<file path="src/rtl/adc_deserializer.sv">
// I2S / left-justified serial-to-parallel front end for the codec ADC.
// Optional sticky frame_err port: define ADC_DESERIALIZER_FRAME_ERR_EN.
module adc_deserializer #(
    parameter int NBITS     = 18,
    parameter int SLOT_MAX  = 32,
    parameter int I2S_DELAY = 1
) (
    input  logic                    clock,
    input  logic                    reset,
    input  logic                    bclk_in,
    input  logic                    lrck_in,
    input  logic                    sdata_in,
    output logic signed [NBITS-1:0] left_out,
    output logic signed [NBITS-1:0] right_out,
    output logic                    data_en
`ifdef ADC_DESERIALIZER_FRAME_ERR_EN
    ,
    output logic                    frame_err
`endif
);

    localparam int CW = $clog2(SLOT_MAX) + 1;
    localparam int NW = $clog2(NBITS + 1);
    localparam logic [CW-1:0] POS_SAT = CW'(SLOT_MAX);
    localparam logic [NW-1:0] NBITS_C = NW'(NBITS);

    typedef enum logic [1:0] {SYNC, SHIFT, HOLD} state_t;

    state_t           r_state;
    logic [2:0]       r_bclk_s;
    logic [1:0]       r_lrck_s;
    logic [1:0]       r_sdata_s;
    logic             r_lrck_prev;
    logic [CW-1:0]    r_pos;
    logic [NBITS-1:0] r_shift;
    logic [NW-1:0]    r_nbit;
    logic [NBITS-1:0] r_pend;
    logic             r_have_left;

    logic             w_bclk_rise;
    logic             w_lrck;
    logic             w_sdata;
    logic             w_boundary;
    logic [CW-1:0]    w_pos;
    logic             w_sat;
    logic             w_short;
    logic             w_active;
    logic             w_in_window;
    logic             w_cap;
    logic [NBITS-1:0] w_base_shift;
    logic [NW-1:0]    w_base_nbit;
    logic [NBITS-1:0] w_shift_next;
    logic [NW-1:0]    w_nbit_next;
    logic             w_full;
    logic             w_close;
    logic [NBITS-1:0] w_word;
    logic             w_word_right;

    always_comb begin
        w_bclk_rise  = r_bclk_s[1] & ~r_bclk_s[2];
        w_lrck       = r_lrck_s[1];
        w_sdata      = r_sdata_s[1];
        w_boundary   = w_bclk_rise & (w_lrck != r_lrck_prev);
        w_pos        = w_boundary ? '0 : ((r_pos == POS_SAT) ? POS_SAT : r_pos + 1'b1);
        w_sat        = w_bclk_rise & ~w_boundary & (w_pos == POS_SAT);
        // A boundary while still shifting is a short slot: the old word closes
        // in the same bclk_rise that opens the new slot at position 0.
        w_short      = w_boundary & (r_state == SHIFT);
        w_active     = w_bclk_rise & ~w_sat & (w_boundary | (r_state == SHIFT));
        w_in_window  = ({1'b0, w_pos} + 1'b1) > (CW + 1)'(I2S_DELAY);
        w_cap        = w_active & w_in_window;
        w_base_shift = w_boundary ? '0 : r_shift;
        w_base_nbit  = w_boundary ? '0 : r_nbit;
        w_shift_next = (w_base_shift << 1) | NBITS'(w_sdata);
        w_nbit_next  = w_base_nbit + 1'b1;
        w_full       = w_cap & (w_nbit_next == NBITS_C);
        w_close      = w_short | w_full;
        w_word       = w_short ? (r_shift << (NBITS_C - r_nbit)) : w_shift_next;
        w_word_right = w_short ? r_lrck_prev : w_lrck;
    end

    always_ff @(posedge clock or posedge reset) begin
        if (reset) begin
            r_state     <= SYNC;
            r_bclk_s    <= '0;
            r_lrck_s    <= '0;
            r_sdata_s   <= '0;
            r_lrck_prev <= 1'b0;
            r_pos       <= '0;
            r_shift     <= '0;
            r_nbit      <= '0;
            r_pend      <= '0;
            r_have_left <= 1'b0;
            left_out    <= '0;
            right_out   <= '0;
            data_en     <= 1'b0;
        end else begin
            r_bclk_s  <= {r_bclk_s[1:0], bclk_in};
            r_lrck_s  <= {r_lrck_s[0], lrck_in};
            r_sdata_s <= {r_sdata_s[0], sdata_in};
            data_en   <= 1'b0;
            if (w_bclk_rise) begin
                r_lrck_prev <= w_lrck;
                r_pos       <= w_pos;
                if (w_cap) begin
                    r_shift <= w_shift_next;
                    r_nbit  <= w_nbit_next;
                end else if (w_boundary) begin
                    r_shift <= '0;
                    r_nbit  <= '0;
                end
                if (w_close) begin
                    if (!w_word_right) begin
                        r_pend      <= w_word;
                        r_have_left <= 1'b1;
                    end else if (r_have_left) begin
                        left_out  <= r_pend;
                        right_out <= w_word;
                        data_en   <= 1'b1;
                    end
                end
                if (w_sat) begin
                    r_state     <= SYNC;
                    r_have_left <= 1'b0;
                end else if (w_full) begin
                    r_state <= HOLD;
                end else if (w_boundary) begin
                    r_state <= SHIFT;
                end
            end
        end
    end

`ifdef ADC_DESERIALIZER_FRAME_ERR_EN
    logic r_frame_err;

    always_ff @(posedge clock or posedge reset) begin
        if (reset) begin
            r_frame_err <= 1'b0;
        end else if (w_short | (w_sat & (r_state != SYNC))) begin
            r_frame_err <= 1'b1;
        end
    end

    assign frame_err = r_frame_err;
`endif

endmodule

</file>
<file path="config.mk">
export PLATFORM = ihp-sg13g2
export DESIGN_NAME = adc_deserializer
export DESIGN_NICKNAME = d
export VERILOG_FILES = /design/src/rtl/adc_deserializer.sv
export SDC_FILE = /design/constraint.sdc
export NUM_CORES = 1
export LEC_CHECK = 0
export ABC_AREA = 0
export BUFFER_PORTS_ARGS = -buffer_cell sg13g2_buf_2
export CORE_ASPECT_RATIO = 1.1
export CORE_UTILIZATION = 44
export DETAILED_ROUTE_END_ITERATION = 10
export PLACE_DENSITY = 0.71
export SYNTH_ARGS = -nofsm -noshare
export SYNTH_HDL_FRONTEND = slang
export SYNTH_SLANG_ARGS = --single-unit
</file>
<file path="constraint.sdc">
create_clock -name clock -period 2.8 [get_ports clock]
set_input_delay 0.56 -clock clock [delete_from_list [all_inputs] [get_ports clock]]
set_output_delay 0.56 -clock clock [all_outputs]
set_load 0.05 [all_outputs]
</file>
<file path="ihp-sg13g2_excerpts/config.mk">
# From ihp-sg13g2/config.mk (excerpt)
# A value set with ?= is a default, which the design's own settings replace.
export DONT_USE_CELLS += \
sg13g2_lgcp_1 \
sg13g2_sighold \
sg13g2_slgcp_1 \
sg13g2_dfrbp_2
export IO_PLACER_V ?= Metal2
export IO_PLACER_H ?= Metal3
export CORE_MARGIN ?= 17.5
export PLACE_DENSITY ?= 0.65
export MIN_ROUTING_LAYER    ?= Metal2
export MAX_ROUTING_LAYER    ?= Metal5
</file>
<file path="ihp-sg13g2_excerpts/tech.lef">
# From ihp-sg13g2/lef/sg13g2_tech.lef (excerpt)
LAYER Metal1
  TYPE ROUTING ;
  DIRECTION HORIZONTAL ;
  PITCH 0.42 ;
  WIDTH 0.16 ;
END Metal1
LAYER Metal2
  TYPE ROUTING ;
  DIRECTION VERTICAL ;
  PITCH 0.48 ;
  WIDTH 0.20 ;
END Metal2
LAYER Metal3
  TYPE ROUTING ;
  DIRECTION HORIZONTAL ;
  PITCH 0.42 ;
  WIDTH 0.20 ;
END Metal3
LAYER Metal4
  TYPE ROUTING ;
  DIRECTION VERTICAL ;
  PITCH 0.48 ;
  WIDTH 0.20 ;
END Metal4
LAYER Metal5
  TYPE ROUTING ;
  DIRECTION HORIZONTAL ;
  PITCH 0.42 ;
  WIDTH 0.20 ;
END Metal5
# From ihp-sg13g2/lef/sg13g2_stdcell.lef (excerpt)
SITE CoreSite
  CLASS CORE ;
  SIZE 0.48 BY 3.78 ;
END CoreSite
</file>
<file path="ihp-sg13g2_excerpts/setRC.tcl">
# From ihp-sg13g2/setRC.tcl (excerpt)
# kohm/um and pF/um, for estimates until the routed wires are extracted.
set_layer_rc -layer Metal2 -resistance 2.53519E-03 -capacitance 1.69121E-04
set_layer_rc -layer Metal3 -resistance 1.54329E-03 -capacitance 1.82832E-04
set_layer_rc -layer Metal4 -resistance 6.31424E-04 -capacitance 1.66454E-04
set_layer_rc -layer Metal5 -resistance 6.84051E-04 -capacitance 8.57431E-05
set_wire_rc -signal -resistance 2.07259E-03 -capacitance 1.73072E-04
set_wire_rc -clock -resistance 2.48603E-03 -capacitance 1.44812E-04
</file>
<file path="ihp-sg13g2_excerpts/cells.lib">
/* An excerpt, not the whole library; the values are those that the flow read. It holds, for a
   selection of cell families, the type with the most total area after synthesis (run 1). It also
   covers part of the worst setup path after synthesis (run 1). Delay tables are given for some arcs
   of that path, cut to the rows and columns near its slews and loads. Where several tables fit an
   arc's edges, the slowest sets its delay; tables that set no delay on this path are left out.
   Further tables are examples, with their first few index points only. Other cells, attributes and
   tables are omitted. */
/* ihp-sg13g2/lib/sg13g2_stdcell_typ_1p20V_25C.lib */
library (sg13g2_stdcell_typ_1p20V_25C) {
  delay_model : table_lookup;
  capacitive_load_unit (1,pf);
  leakage_power_unit : "1pW";
  time_unit : "1ns";
  voltage_unit : "1V";
  nom_temperature : 25;
  nom_voltage : 1.2;
  operating_conditions (sg13g2_stdcell_typ_1p20V_25C) {
    process : 1;
    temperature : 25;
    voltage : 1.2;
  }
  power_lut_template (POWER_7x7ds1) {
    variable_1 : input_transition_time;
    variable_2 : total_output_net_capacitance;
  }
  lu_table_template (TIMING_DELAY_7x7ds1) {
    variable_1 : input_net_transition;
    variable_2 : total_output_net_capacitance;
  }
  power_lut_template (passive_POWER_7x1ds1) {
    variable_1 : input_transition_time;
  }
  cell (sg13g2_and4_1) {
    area : 14.5152;
    pin (X) {
      direction : "output";
      function : "(A*B*C*D)";
      timing () {
        related_pin : "B";
        timing_sense : positive_unate;
        timing_type : combinational;
        cell_rise (TIMING_DELAY_7x7ds1) {
          index_1 ("0.0186, 0.0966");
          index_2 ("0.001, 0.0234, 0.039");
          values ( \
            "0.127583, 0.210797, 0.255763", \
            "0.157046, 0.240545, 0.285983" \
          );
        }
      }
    }
    pin (A) {
      direction : "input";
      capacitance : 0.00236977;
    }
    pin (B) {
      direction : "input";
      capacitance : 0.00249579;
    }
    pin (C) {
      direction : "input";
      capacitance : 0.00249119;
    }
    pin (D) {
      direction : "input";
      capacitance : 0.00249915;
    }
  }
  cell (sg13g2_buf_4) {
    area : 14.5152;
    pin (X) {
      direction : "output";
      function : "A";
      timing () {
        related_pin : "A";
        timing_sense : positive_unate;
        timing_type : combinational;
        cell_rise (TIMING_DELAY_7x7ds1) {
          index_1 ("0.0186, 0.0966");
          index_2 ("0.001, 0.0936, 0.156");
          values ( \
            "0.0708627, 0.146472, 0.190494", \
            "0.112562, 0.189354, 0.233147" \
          );
        }
      }
    }
    pin (A) {
      direction : "input";
      capacitance : 0.00370215;
    }
  }
  cell (sg13g2_dfrbpq_1) {
    area : 48.9888;
    cell_leakage_power : 510.516;
    pin (Q) {
      direction : "output";
      function : "IQ";
      timing () {
        related_pin : "CLK";
        timing_sense : non_unate;
        timing_type : rising_edge;
        cell_rise (TIMING_DELAY_7x7ds1) {
          index_1 ("0.0186, 0.0966");
          index_2 ("0.001, 0.0234");
          values ( \
            "0.156312, 0.221556", \
            "0.193883, 0.259702" \
          );
        }
      }
    }
    pin (CLK) {
      direction : "input";
      capacitance : 0.00276968;
      internal_power () {
        rise_power (passive_POWER_7x1ds1) {
          index_1 ("0.0186, 0.0966, 0.174");
          values ( \
            "0.0110468, 0.0106605, 0.0106869" \
          );
        }
      }
    }
    pin (D) {
      direction : "input";
      capacitance : 0.00141962;
    }
    pin (RESET_B) {
      direction : "input";
      capacitance : 0.00508666;
    }
    ff (IQ,IQN) {
      clear : "RESET_B'";
      clocked_on : "CLK";
      next_state : "D";
    }
  }
  cell (sg13g2_mux2_1) {
    area : 18.144;
    cell_leakage_power : 246.339;
    pin (X) {
      direction : "output";
      function : "(!S*A0)+(S*A1)";
      timing () {
        related_pin : "S";
        timing_sense : negative_unate;
        timing_type : combinational;
        when : "(A0 * !A1)";
        cell_fall (TIMING_DELAY_7x7ds1) {
          index_1 ("0.0186, 0.0966, 0.174");
          index_2 ("0.001, 0.0234");
          values ( \
            "0.138607, 0.204684", \
            "0.171992, 0.237997", \
            "0.193266, 0.259153" \
          );
        }
      }
      internal_power () {
        related_pin : "S";
        rise_power (POWER_7x7ds1) {
          index_1 ("0.0186, 0.0966, 0.174");
          index_2 ("0.001, 0.0234, 0.039");
          values ( \
            "0.00907677, 0.00945737, 0.00948487", \
            "0.00898543, 0.00934673, 0.00940513", \
            "0.00895423, 0.00924473, 0.00930633" \
          );
        }
      }
    }
    pin (A0) {
      direction : "input";
      capacitance : 0.00278055;
    }
    pin (A1) {
      direction : "input";
      capacitance : 0.00288461;
    }
    pin (S) {
      direction : "input";
      capacitance : 0.00505031;
    }
  }
  cell (sg13g2_nand2_1) {
    area : 7.2576;
    pin (Y) {
      direction : "output";
      function : "!(A*B)";
      timing () {
        related_pin : "B";
        timing_sense : negative_unate;
        timing_type : combinational;
        cell_fall (TIMING_DELAY_7x7ds1) {
          index_1 ("0.0186, 0.0966");
          index_2 ("0.001, 0.0234, 0.039");
          values ( \
            "0.0350609, 0.128175, 0.191859", \
            "0.0596944, 0.16506, 0.229528" \
          );
        }
      }
    }
    pin (A) {
      direction : "input";
      capacitance : 0.00288593;
    }
    pin (B) {
      direction : "input";
      capacitance : 0.00297812;
    }
  }
  cell (sg13g2_o21ai_1) {
    area : 9.072;
    cell_leakage_power : 126.64;
    pin (Y) {
      direction : "output";
      function : "!((A1+A2)*B1)";
    }
    pin (A1) {
      direction : "input";
      capacitance : 0.00337155;
    }
    pin (A2) {
      direction : "input";
      capacitance : 0.0033406;
    }
    pin (B1) {
      direction : "input";
      capacitance : 0.00320963;
    }
  }
}
</file>
Use of the excerpt's cells after synthesis (run 1)
{"lib_cell": "dfrbpq_1", "count": 95, "area_um2": 4653.9}
{"lib_cell": "mux2_1", "count": 63, "area_um2": 1143.1}
{"lib_cell": "o21ai_1", "count": 47, "area_um2": 426.4}
{"lib_cell": "nand2_1", "count": 36, "area_um2": 261.3}
{"lib_cell": "buf_4", "count": 7, "area_um2": 101.6}
{"lib_cell": "and4_1", "count": 1, "area_um2": 14.5}
{"lib_cell": "other types (27)", "count": 212, "area_um2": 2367.3}
{"lib_cell": "all cells", "count": 461, "area_um2": 8968.1}

Worst setup path after synthesis (run 1), arc by arc
Ideal clock, no wire load.
{"block": "synth_launch", "path_type": "register to register", "launch_clk_at_ns": 0.0000}
{"lib_cell": "dfrbpq_1", "pins": "CLK to Q", "edge_in_out": "rise to rise", "in_slew_ns": 0.0000, "fanout": 1, "load_cap_pF": 0.0039, "arc_delay_ns": 0.1557, "out_arrival_ns": 0.1557}
{"lib_cell": "buf_4", "pins": "A to X", "edge_in_out": "rise to rise", "in_slew_ns": 0.0281, "fanout": 7, "load_cap_pF": 0.0232, "arc_delay_ns": 0.0942, "out_arrival_ns": 0.2498}
{"lib_cell": "and4_1", "pins": "B to X", "edge_in_out": "rise to rise", "in_slew_ns": 0.0406, "fanout": 1, "load_cap_pF": 0.0027, "arc_delay_ns": 0.1421, "out_arrival_ns": 0.3919}
{"lib_cell": "buf_2", "pins": "A to X", "edge_in_out": "rise to rise", "in_slew_ns": 0.0378, "fanout": 4, "load_cap_pF": 0.0126, "arc_delay_ns": 0.0832, "out_arrival_ns": 0.4751}
{"lib_cell": "nand2_1", "pins": "B to Y", "edge_in_out": "rise to fall", "in_slew_ns": 0.0382, "fanout": 6, "load_cap_pF": 0.0170, "arc_delay_ns": 0.1098, "out_arrival_ns": 0.5848}
{"lib_cell": "and3_1", "pins": "B to X", "edge_in_out": "fall to fall", "in_slew_ns": 0.1125, "fanout": 2, "load_cap_pF": 0.0060, "arc_delay_ns": 0.1207, "out_arrival_ns": 0.7055}
{"lib_cell": "o21ai_1", "pins": "A2 to Y", "edge_in_out": "fall to rise", "in_slew_ns": 0.0336, "fanout": 1, "load_cap_pF": 0.0039, "arc_delay_ns": 0.0845, "out_arrival_ns": 0.7900}
{"lib_cell": "buf_4", "pins": "A to X", "edge_in_out": "rise to rise", "in_slew_ns": 0.0773, "fanout": 7, "load_cap_pF": 0.0429, "arc_delay_ns": 0.1368, "out_arrival_ns": 0.9268}
{"lib_cell": "buf_8", "pins": "A to X", "edge_in_out": "rise to rise", "in_slew_ns": 0.0605, "fanout": 10, "load_cap_pF": 0.0450, "arc_delay_ns": 0.0935, "out_arrival_ns": 1.0204}
{"lib_cell": "mux2_1", "pins": "S to X", "edge_in_out": "rise to fall", "in_slew_ns": 0.0373, "fanout": 1, "load_cap_pF": 0.0014, "arc_delay_ns": 0.1479, "out_arrival_ns": 1.1682}
{"block": "synth_capture", "arrival_time_ns": 1.1682, "t_required_ns": 2.6781, "path_slack_ns": 1.5099}

==> summary.txt, run 1 <==
Cells and area
  • Net count reported at finish: 527
  • Layout area overhead: 11.3%
  • Fill cells: 1089
  • # diodes: 0
  • Util after Layout: 0.499
  • Most common cell after layout, fill and taps aside: dfrbpq_1
  • Most frequent cells in the layout: dfrbpq_1, mux2_1, o21ai_1
  • Share of layout cells above drive strength 1: 0.129

Clock network
  • CTS buffer count: 17
  • CTS tree: built
  • Root Driver: buf_8
  • Clk Latency, worst-skew pair: 290 ps
  • CTS Sinks: 95
  • Clock transition at path regs: 30 ps
  • Cts repair resizes: 0
  • H-tree Lvls: 4
  • CTS Buffer Depth: 2
  • Setup Fix Bufs, Post-CTS: 0
  • Hold-fix buffers, CTS: 0

Drt
  • DR WL Metal4: 817 um
  • Vias per inst: 6.97
  • Starting DRT DRC Count: 216
  • Per-cell routed wire length: 28.4 um
  • Vias: 3631
  • WL Metal2: 7.32 mm
  • Initial DRT Pass Iterations: 4
  • # DRC: 0
  • WL Metal3: 6.68 mm
  • Drt total wl: 14.8 mm
  • Antenna Nets Post-Route: 0

Global routing
  • GRT overflow: 0
  • First-pass GRT wire length: 23.9 mm
  • Vias in the first global route: 3680
  • Largest net degree at the start of global routing: 17
  • Aggregate global-route resource usage: 0.0650
  • Initial antenna violation count: 0

Setup path
  • Crit path DAT: 1970 ps
  • Worst Setup End Kind: flip-flop
  • Crit path largest cell delay: 330 ps
  • Bufs and invs on worst path: 2
  • Crit path max-delay family: multiplexers
  • Crit path max-delay cell type: buf_1
  • Crit start category: flip-flop
  • Crit Path Class: flip-flop to flip-flop
  • Cell Chain, Critical Path: buf_1, buf_1, mux4_1, mux2_1, a221oi_1, nand2_1, mux2_1
  • CP Max Fanout: 8
  • Worst endpoint required time: 2970 ps

Run status
  • Failing checks: fanout limit
  • Status: complete, but fails checks

Timing
  • Max-fanout violation count: 1
  • Max Clk Rate: 0.557 GHz
  • Hold Violations, Final: 0
  • Setup violators final: 0
  • Setup TNS: 0 ps
  • Final Critical Period: 1790 ps
  • Worst-Margin Slew: 537 ps
  • Period utilization: 0.641
  • Clock skew: 8.53 ps
  • Worst slew margin: 0.786
  • Max-slew violations: 0
  • RSZ-0062 raised after global routing: no

Logic synthesis
  • Post-synthesis register bit count: 95
  • Ranking of synthesized cells by area: dfrbpq_1, mux2_1, mux4_1, o21ai_1, nand2_1
  • Sequential area share after synthesis: 0.519
  • Post-synth top area cell: dfrbpq_1
  • Cell area after synthesis: 0.00897 mm^2
  • Post-Synthesis Cells: 461
  • Syn_area_per_cell: 19.5 um^2
  • Area share of the largest cell type after synthesis: 0.519
  • Top_reg_cell synth: dfrbpq_1
  • Cell variety after synth: 33
  • Ys Warns: 1
  • Mapped Nets: 466

Power
  • Seq pwr share: 0.504
  • Net Switching: 0.893 mW
  • Power Density: 419 mW/mm^2
  • Cell Int Power: 3.29 mW
  • Switching share of power: 0.213
  • Clock share of power: 0.296
  • Fraction of power consumed by combinational cells: 0.200
  • VDD IR-drop max: 4.74 mV
  • Leakage Power: 696 nW

Placement
  • PortBufs: 41
  • Routability congestion estimate: 0.477
  • HPWL Detailed: 11.3 mm

Floorplan
  • Tap Cells: 0
  • Cell Rows: 39
  • Die height: 185 um
  • Die area: 0.0316 mm^2
  • Core area: 0.0200 mm^2
  • Chip width: 171 um
  • Initial core utilization: 0.448
  • Ports: 42

Run
  • Maxcap violations: 0

Worst hold path
  • Hold Crit Class: flip-flop to flip-flop
path summary, 6_finish.rpt:
kind | from | to | slack (ps) | depth (start not counted)
max in group asynchronous | reset | r_pend[9] | 1440 | 5
worst min register to register | r_sdata_s[0] | r_sdata_s[1] | 190 | 0
worst max-delay path | r_nbit[0] | right_out[17] | 1010 | 7
worst min-delay path | r_sdata_s[0] | r_sdata_s[1] | 190 | 0
worst max register to register | r_nbit[0] | right_out[17] | 1010 | 7
min in group asynchronous | reset | r_sdata_s[0] | 730 | 2
cells by family after synthesis:
kind of cell,count (synthesis),synth area share
simple gates,120,0.120
compound gates,95,0.104
flops,95,0.519
mux,75,0.178
buf+inv,69,0.0674
xor+xnor,7,0.0113
registers in the layout, indices dropped and copies added (netlist names):
name	count
data_en	1
left_out	18
r_bclk_s	3
r_have_left	1
r_lrck_prev	1
r_lrck_s	2
r_nbit	5
r_pend	18
r_pos	6
r_sdata_s	2
r_shift	18
r_state	2
right_out	18
layout make-up:
class | instances | area (um^2) | share of cell area
clock inverters | 1 | 5.44 | 0.000545
clock buffers | 17 | 749 | 0.0751
repair buffers | 90 | 749 | 0.0751
flip-flops and latches | 95 | 4650 | 0.466
multi-input cells | 297 | 3710 | 0.372
inverters | 21 | 114 | 0.0115
worst reg2reg max path, stage by stage (launching register included):
cell,delay [ps]
dfrbpq_1,240
buf_1,250
buf_1,330
mux4_1,320
mux2_1,130
a221oi_1,160
nand2_1,130
mux2_1,140
through the flow:
step	hold WS (ps)	total power [mW]	cell area, um^2	cells	setup slack [ps]
6_report	193	4.19	9980	521	1010
5_1_grt	194	4.33	9980	521	856
4_1_cts	193	4.21	9980	521	992
3_5_place_dp	185	2.96	9230	503	1010
3_3_place_gp	185	2.95	9230	503	1060
2_1_floorplan	184	2.84	8970	461	394
per-layer routing:
| layer | track usage | vias to the layer above | part of all wire |
|---|---|---|---|
| Metal1 | - | 1831 | - |
| Metal2 | 0.164 | 1675 | 0.49 |
| Metal3 | 0.102 | 125 | 0.45 |
| Metal4 | 0 | 0 | 0.055 |
| Metal5 | 0 | - | 0 |
synth_stat cells (6+ instances only):
master and count:
a21oi_1 24, nor3_1 6, o21ai_1 47, nand2b_1 8
nand2_1 36, nor2b_1 8, dfrbpq_1 95, buf_2 14
a22oi_1 13, mux4_1 12, inv_1 21, mux2_1 63
nor2_1 16, buf_4 7, nand3_1 22, buf_1 23
power by group through the flow:
| stage | sequential [mW] | clock [mW] | combinational, mW |
|---|---|---|---|
| floorplan | 2.21 | 0 | 0.631 |
| global placement | 2.12 | 0 | 0.827 |
| detailed placement | 2.13 | 0 | 0.838 |
| CTS | 2.11 | 1.26 | 0.840 |
| global route | 2.12 | 1.31 | 0.898 |
| finish | 2.11 | 1.24 | 0.837 |
(Power assumes the default switching activity.)
==> run 2: changes to the inputs <==
==> constraint.sdc (replaced) <==
create_clock -name clock -period 1.8 [get_ports clock]
set_input_delay 0.36 -clock clock [delete_from_list [all_inputs] [get_ports clock]]
set_output_delay 0.36 -clock clock [all_outputs]
set_load 0.05 [all_outputs]
==> run 2 against run 1 <==
- the flow still finishes with violations (fanout limit)
- via count is 3.2% higher
- first-iteration DRC count grew 38%
- die area stayed put
- cell count up 3.8%
- critical path depth is the same
- worst hold slack got worse by 39 ps
- utilization is 0.88 points higher
- sequential share of layout area down 0.81 points
- largest power group unchanged
==> summary.txt, run 2 (synthesis gave the netlist of run 1 again) <==
Run status
  • Status: complete, but fails checks
  • Failing checks: fanout limit

Timing
  • Worst slew margin: 0.842
  • Hold Violations, Final: 0
  • Setup TNS: 0 ps
  • Clock skew: 9.85 ps
  • Final Critical Period: 1620 ps
  • Worst-Margin Slew: 396 ps
  • Max-slew violations: 0
  • Max-fanout violation count: 1
  • Max Clk Rate: 0.617 GHz
  • Period utilization: 0.900
  • Setup violators final: 0
  • RSZ-0062 raised after global routing: no

Worst hold path
  • Endpoint of the worst hold path: r_sdata_s[0]
  • Number of cells on the worst hold path: 1
  • Hold Crit Class: primary input to flip-flop
  • Hold Crit Start: sdata_in

Cells and area
  • Net count reported at finish: 547
  • Most frequent cells in the layout: dfrbpq_1, mux2_1, buf_1
  • Fill cells: 1099
  • Most common cell after layout, fill and taps aside: dfrbpq_1
  • # diodes: 0
  • Final std cells w/o fill: 541
  • Share of layout cells above drive strength 1: 0.135
  • Layout area overhead: 13.3%

Global routing
  • Aggregate global-route resource usage: 0.0679
  • First-pass GRT wire length: 24.4 mm
  • Vias in the first global route: 3801
  • Initial antenna violation count: 0
  • Largest net degree at the start of global routing: 17
  • GRT overflow: 0

Floorplan
  • Initial core utilization: 0.448
  • Core area: 0.0200 mm^2
  • Tap Cells: 0
  • Die height: 185 um
  • Chip width: 171 um
  • Ports: 42
  • Cell Rows: 39
  • Die area: 0.0316 mm^2

Setup path
  • Reg2reg end: r_pend[4]
  • Crit start category: flip-flop
  • Worst R2R Path Depth: 7
  • Crit path DAT: 1800 ps
  • CP Max Fanout: 8
  • Worst Setup End Kind: flip-flop
  • Crit Path Class: flip-flop to flip-flop
  • Worst endpoint required time: 1980 ps
  • Reg-to-Reg Start: r_pos[1]
  • Worst setup path startpoint: r_pos[1]
  • Reg2reg setup slack: 180 ps

Drt
  • Per-cell routed wire length: 29.0 um
  • Vias per inst: 6.93
  • Drt total wl: 15.7 mm
  • # DRC: 0
  • Initial DRT Pass Iterations: 4
  • Antenna Nets Post-Route: 0
  • Vias: 3747
  • Starting DRT DRC Count: 299

Placement
  • PortBufs: 41
  • Routability congestion estimate: 0.450
  • HPWL Detailed: 11.9 mm
  • Dpl cells: 523

Run
  • Maxcap violations: 0

Power
  • Leakage Power: 681 nW
  • VDD IR-drop max: 29.9 mV
  • Final Total Pwr: 6.59 mW
  • Power Density: 649 mW/mm^2

Clock network
  • CTS buffer count: 17
  • Cts repair resizes: 0
  • CTS Buffer Depth: 2
  • CTS tree: built
  • Hold-fix buffers, CTS: 0
  • Clk Latency, worst-skew pair: 300 ps
  • Setup Fix Bufs, Post-CTS: 0
  • CTS Sinks: 95
  • Clock transition at path regs: 30 ps
  • Root Driver: buf_8
  • H-tree Lvls: 4
## run 2: changes by cell type in the layout (fill, tap and decap cells not counted)
cell   change
inv_2      +1
buf_4      +1
buf_8      +1
buf_2      +3
buf_1     +15
inv_1      -1
## run 2: worst max-delay path by stage
stage / end / slack (ps) / cells after the start
after CTS: r_pend[6] / 200 / 7
after global routing: r_pend[6] / 50 / 7
after detailed placement: right_out[16] / 230 / 8
after floorplan: data_en / 400 / 1
final: r_pend[4] / 180 / 7
after global placement: r_pend[16] / 290 / 8
## run 2: final cells by class
| class | count | area, um^2 | area share |
|---|---|---|---|
| clock buffers | 17 | 749 | 0.0738 |
| repair buffers | 110 | 924 | 0.0909 |
| multi-input cells | 297 | 3710 | 0.365 |
| flip-flops and latches | 95 | 4650 | 0.458 |
| inverters | 21 | 116 | 0.0114 |
| clock inverters | 1 | 5.44 | 0.000536 |
## run 2: worst max-delay path, cell delays in order (launching register included)
cell      delay [ps]
dfrbpq_1         250
and4_1           240
nand2_1          180
and3_1           140
o21ai_1          170
buf_8            140
buf_1            190
mux2_1           200
## run 2: metrics by stage
stage               setup slack (ps)  utilization  hold slack [ps]  area (um^2)
floorplan                        402            -              184         8970
global placement                 292        0.470              184         9400
detailed placement               232        0.470              184         9400
CTS                              197        0.507              145        10200
global route                    50.9        0.507              134        10200
finish                           180        0.507              154        10200
## run 2: power by group
part	switching, mW	internal, mW
registers	0.122	3.16
logic	0.705	0.655
clock network	0.621	1.33
## run 2: routing by layer
| layer | track usage | vias to the layer above | routed length [um] | part of all wire |
|---|---|---|---|---|
| Metal5 | 0 | - | 0 | 0 |
| Metal4 | 0.00271 | 0 | 858 | 0.055 |
| Metal3 | 0.104 | 134 | 6890 | 0.44 |
| Metal2 | 0.172 | 1741 | 7920 | 0.51 |
| Metal1 | - | 1872 | - | - |
==> run 3: changes to the inputs <==
--- a/config.mk
+++ b/config.mk
@@ -6,11 +6,12 @@
 export NUM_CORES = 1
 export LEC_CHECK = 0
 export ABC_AREA = 0
-export BUFFER_PORTS_ARGS = -buffer_cell sg13g2_buf_2
 export CORE_ASPECT_RATIO = 1.1
 export CORE_UTILIZATION = 44
 export DETAILED_ROUTE_END_ITERATION = 10
-export PLACE_DENSITY = 0.71
+export DONT_BUFFER_PORTS = 1
+export HOLD_SLACK_MARGIN = 0.15
+export PLACE_DENSITY = 0.69
 export SYNTH_ARGS = -nofsm -noshare
 export SYNTH_HDL_FRONTEND = slang
 export SYNTH_SLANG_ARGS = --single-unit
==> run 3 against run 2 <==
- the flow still finishes with violations (fanout limit)
- count of clock-buffer cells in the layout is the same
- worst hold slack improved by 38 ps
- largest cell class unchanged
- sequential power up 6.1%
- combinational power fell by 21%
- flip-flop and latch count is the same
- critical endpoint is now right_out[13]
==> summary.txt, run 3 (synthesis gave the netlist of run 1 again) <==
Run status
  • Status: complete, but fails checks
  • Failing checks: fanout limit

Placement
  • HPWL Detailed: 11.6 mm
  • PortBufs: 0
  • Routability congestion estimate: 0.483
  • Dpl ws: 226 ps

Timing
  • Max Clk Rate: 0.646 GHz
  • Worst hold margin: 192 ps
  • Period utilization: 0.860
  • Final Critical Period: 1550 ps
  • Clock skew: 8.78 ps
  • Worst slew margin: 0.852
  • Max-fanout violation count: 1
  • Worst-Margin Slew: 372 ps
  • Hold Violations, Final: 0
  • RSZ-0062 raised after global routing: no
  • Setup violators final: 0
  • Max-slew violations: 0
  • Setup TNS: 0 ps
  • Worst setup margin: 252 ps

Setup path
  • Crit path top cell by count: mux2_1
  • CP Max Fanout: 7
  • Cell Chain, Critical Path: buf_1, buf_1, mux2_1, mux2_1, mux2_1, a21oi_1, o21ai_1, mux2_1
  • Crit path largest cell delay: 210 ps
  • Worst endpoint required time: 1980 ps
  • Crit path max-delay family: multiplexers
  • Crit path DAT: 1720 ps
  • Crit start category: flip-flop
  • Crit Path Class: flip-flop to flip-flop
  • Worst Setup End Kind: flip-flop
  • Reg2reg setup slack: 250 ps
  • Bufs and invs on worst path: 2
  • Crit path max-delay cell type: dfrbpq_1

Clock network
  • CTS buffer count: 17
  • Clock transition at path regs: 30 ps
  • CTS tree: built
  • Hold-fix buffers, CTS: 3
  • Root Driver: buf_8
  • CTS Sinks: 95
  • Cts repair resizes: 0
  • H-tree Lvls: 4
  • Setup Fix Bufs, Post-CTS: 0
  • CTS Buffer Depth: 2
  • Clk Latency, worst-skew pair: 290 ps

Power
  • Net Switching: 1.42 mW
  • Power Density: 663 mW/mm^2
  • Fraction of power consumed by combinational cells: 0.164
  • VDD IR-drop max: 6.38 mV
  • Seq pwr share: 0.535
  • Clock share of power: 0.301
  • Leakage Power: 702 nW
  • Cell Int Power: 5.08 mW
  • Final Total Pwr: 6.50 mW
  • Switching share of power: 0.219

Floorplan
  • Die height: 185 um
  • Die area: 0.0316 mm^2
  • Initial core utilization: 0.448
  • Cell Rows: 39
  • Chip width: 171 um
  • Tap Cells: 0
  • Ports: 42
  • Core area: 0.0200 mm^2

Drt
  • Vias per inst: 7.10
  • # DRC: 0
  • Vias: 3549
  • Antenna Nets Post-Route: 0
  • Drt total wl: 15.2 mm
  • Per-cell routed wire length: 30.3 um
  • Starting DRT DRC Count: 345
  • Initial DRT Pass Iterations: 4

Global routing
  • Vias in the first global route: 3578
  • First-pass GRT wire length: 24.0 mm
  • GRT overflow: 0
  • Initial antenna violation count: 0
  • Largest net degree at the start of global routing: 17
  • Aggregate global-route resource usage: 0.0664

Cells and area
  • Most frequent cells in the layout: dfrbpq_1, mux2_1, buf_1
  • Layout area overhead: 9.29%
  • # diodes: 0
  • Util after Layout: 0.489
  • Net count reported at finish: 506
  • Share of layout cells above drive strength 1: 0.0600
  • Most common cell after layout, fill and taps aside: dfrbpq_1

Worst hold path
  • Hold Crit Class: flip-flop to flip-flop

Run
  • Maxcap violations: 0
==> run 3: per-layer routing <==
metal | wire (um) | vias to the layer above | GRT usage | part of all wire
Metal1 | - | 1793 | - | -
Metal2 | 7950 | 1645 | 0.176 | 0.52
Metal3 | 6430 | 111 | 0.0972 | 0.42
Metal4 | 776 | 0 | 0.000856 | 0.051
Metal5 | 0 | - | 0 | 0
==> run 3: final cells by class <==
class / instances / area, um^2
multi-input combinational: 297 / 3710
sequential: 95 / 4650
inverter: 21 / 116
fill: 1099 / 10200
clock buffer: 17 / 749
timing repair buffer: 69 / 566
clock inverter: 1 / 5.44
==> run 3: worst register-to-register path, stage by stage, from the launching register on <==
cell,delay [ps]
dfrbpq_1,210
buf_1,170
buf_1,170
mux2_1,200
mux2_1,180
mux2_1,160
a21oi_1,110
o21ai_1,110
mux2_1,120
==> run 3: power groups by stage <==
stage	Sequential (mW)	Clock, mW	Combinational [mW]
after floorplan	3.43	0	0.981
after global placement	3.51	0	1.03
after detailed placement	3.52	0	1.05
after CTS	3.49	1.99	1.06
after global routing	3.51	2.06	1.14
final	3.48	1.96	1.07
==> run 3: worst paths after layout <==
path / startpoint / to / depth (start not counted)
min: r_bclk_s[0] / r_bclk_s[1] / 0
max reg2reg: r_nbit[0] / right_out[13] / 8
min in group asynchronous: reset / left_out[1] / 1
max in group asynchronous: reset / r_pend[9] / 3
min reg2reg: r_bclk_s[0] / r_bclk_s[1] / 0
max: r_nbit[0] / right_out[13] / 8
==> run 3: through the flow <==
step                      cells  instance area, um^2
after floorplan             461                 8970
after global placement      479                 9000
after detailed placement    479                 9000
after CTS                   500                 9800
after global routing        500                 9800
final                       500                 9800
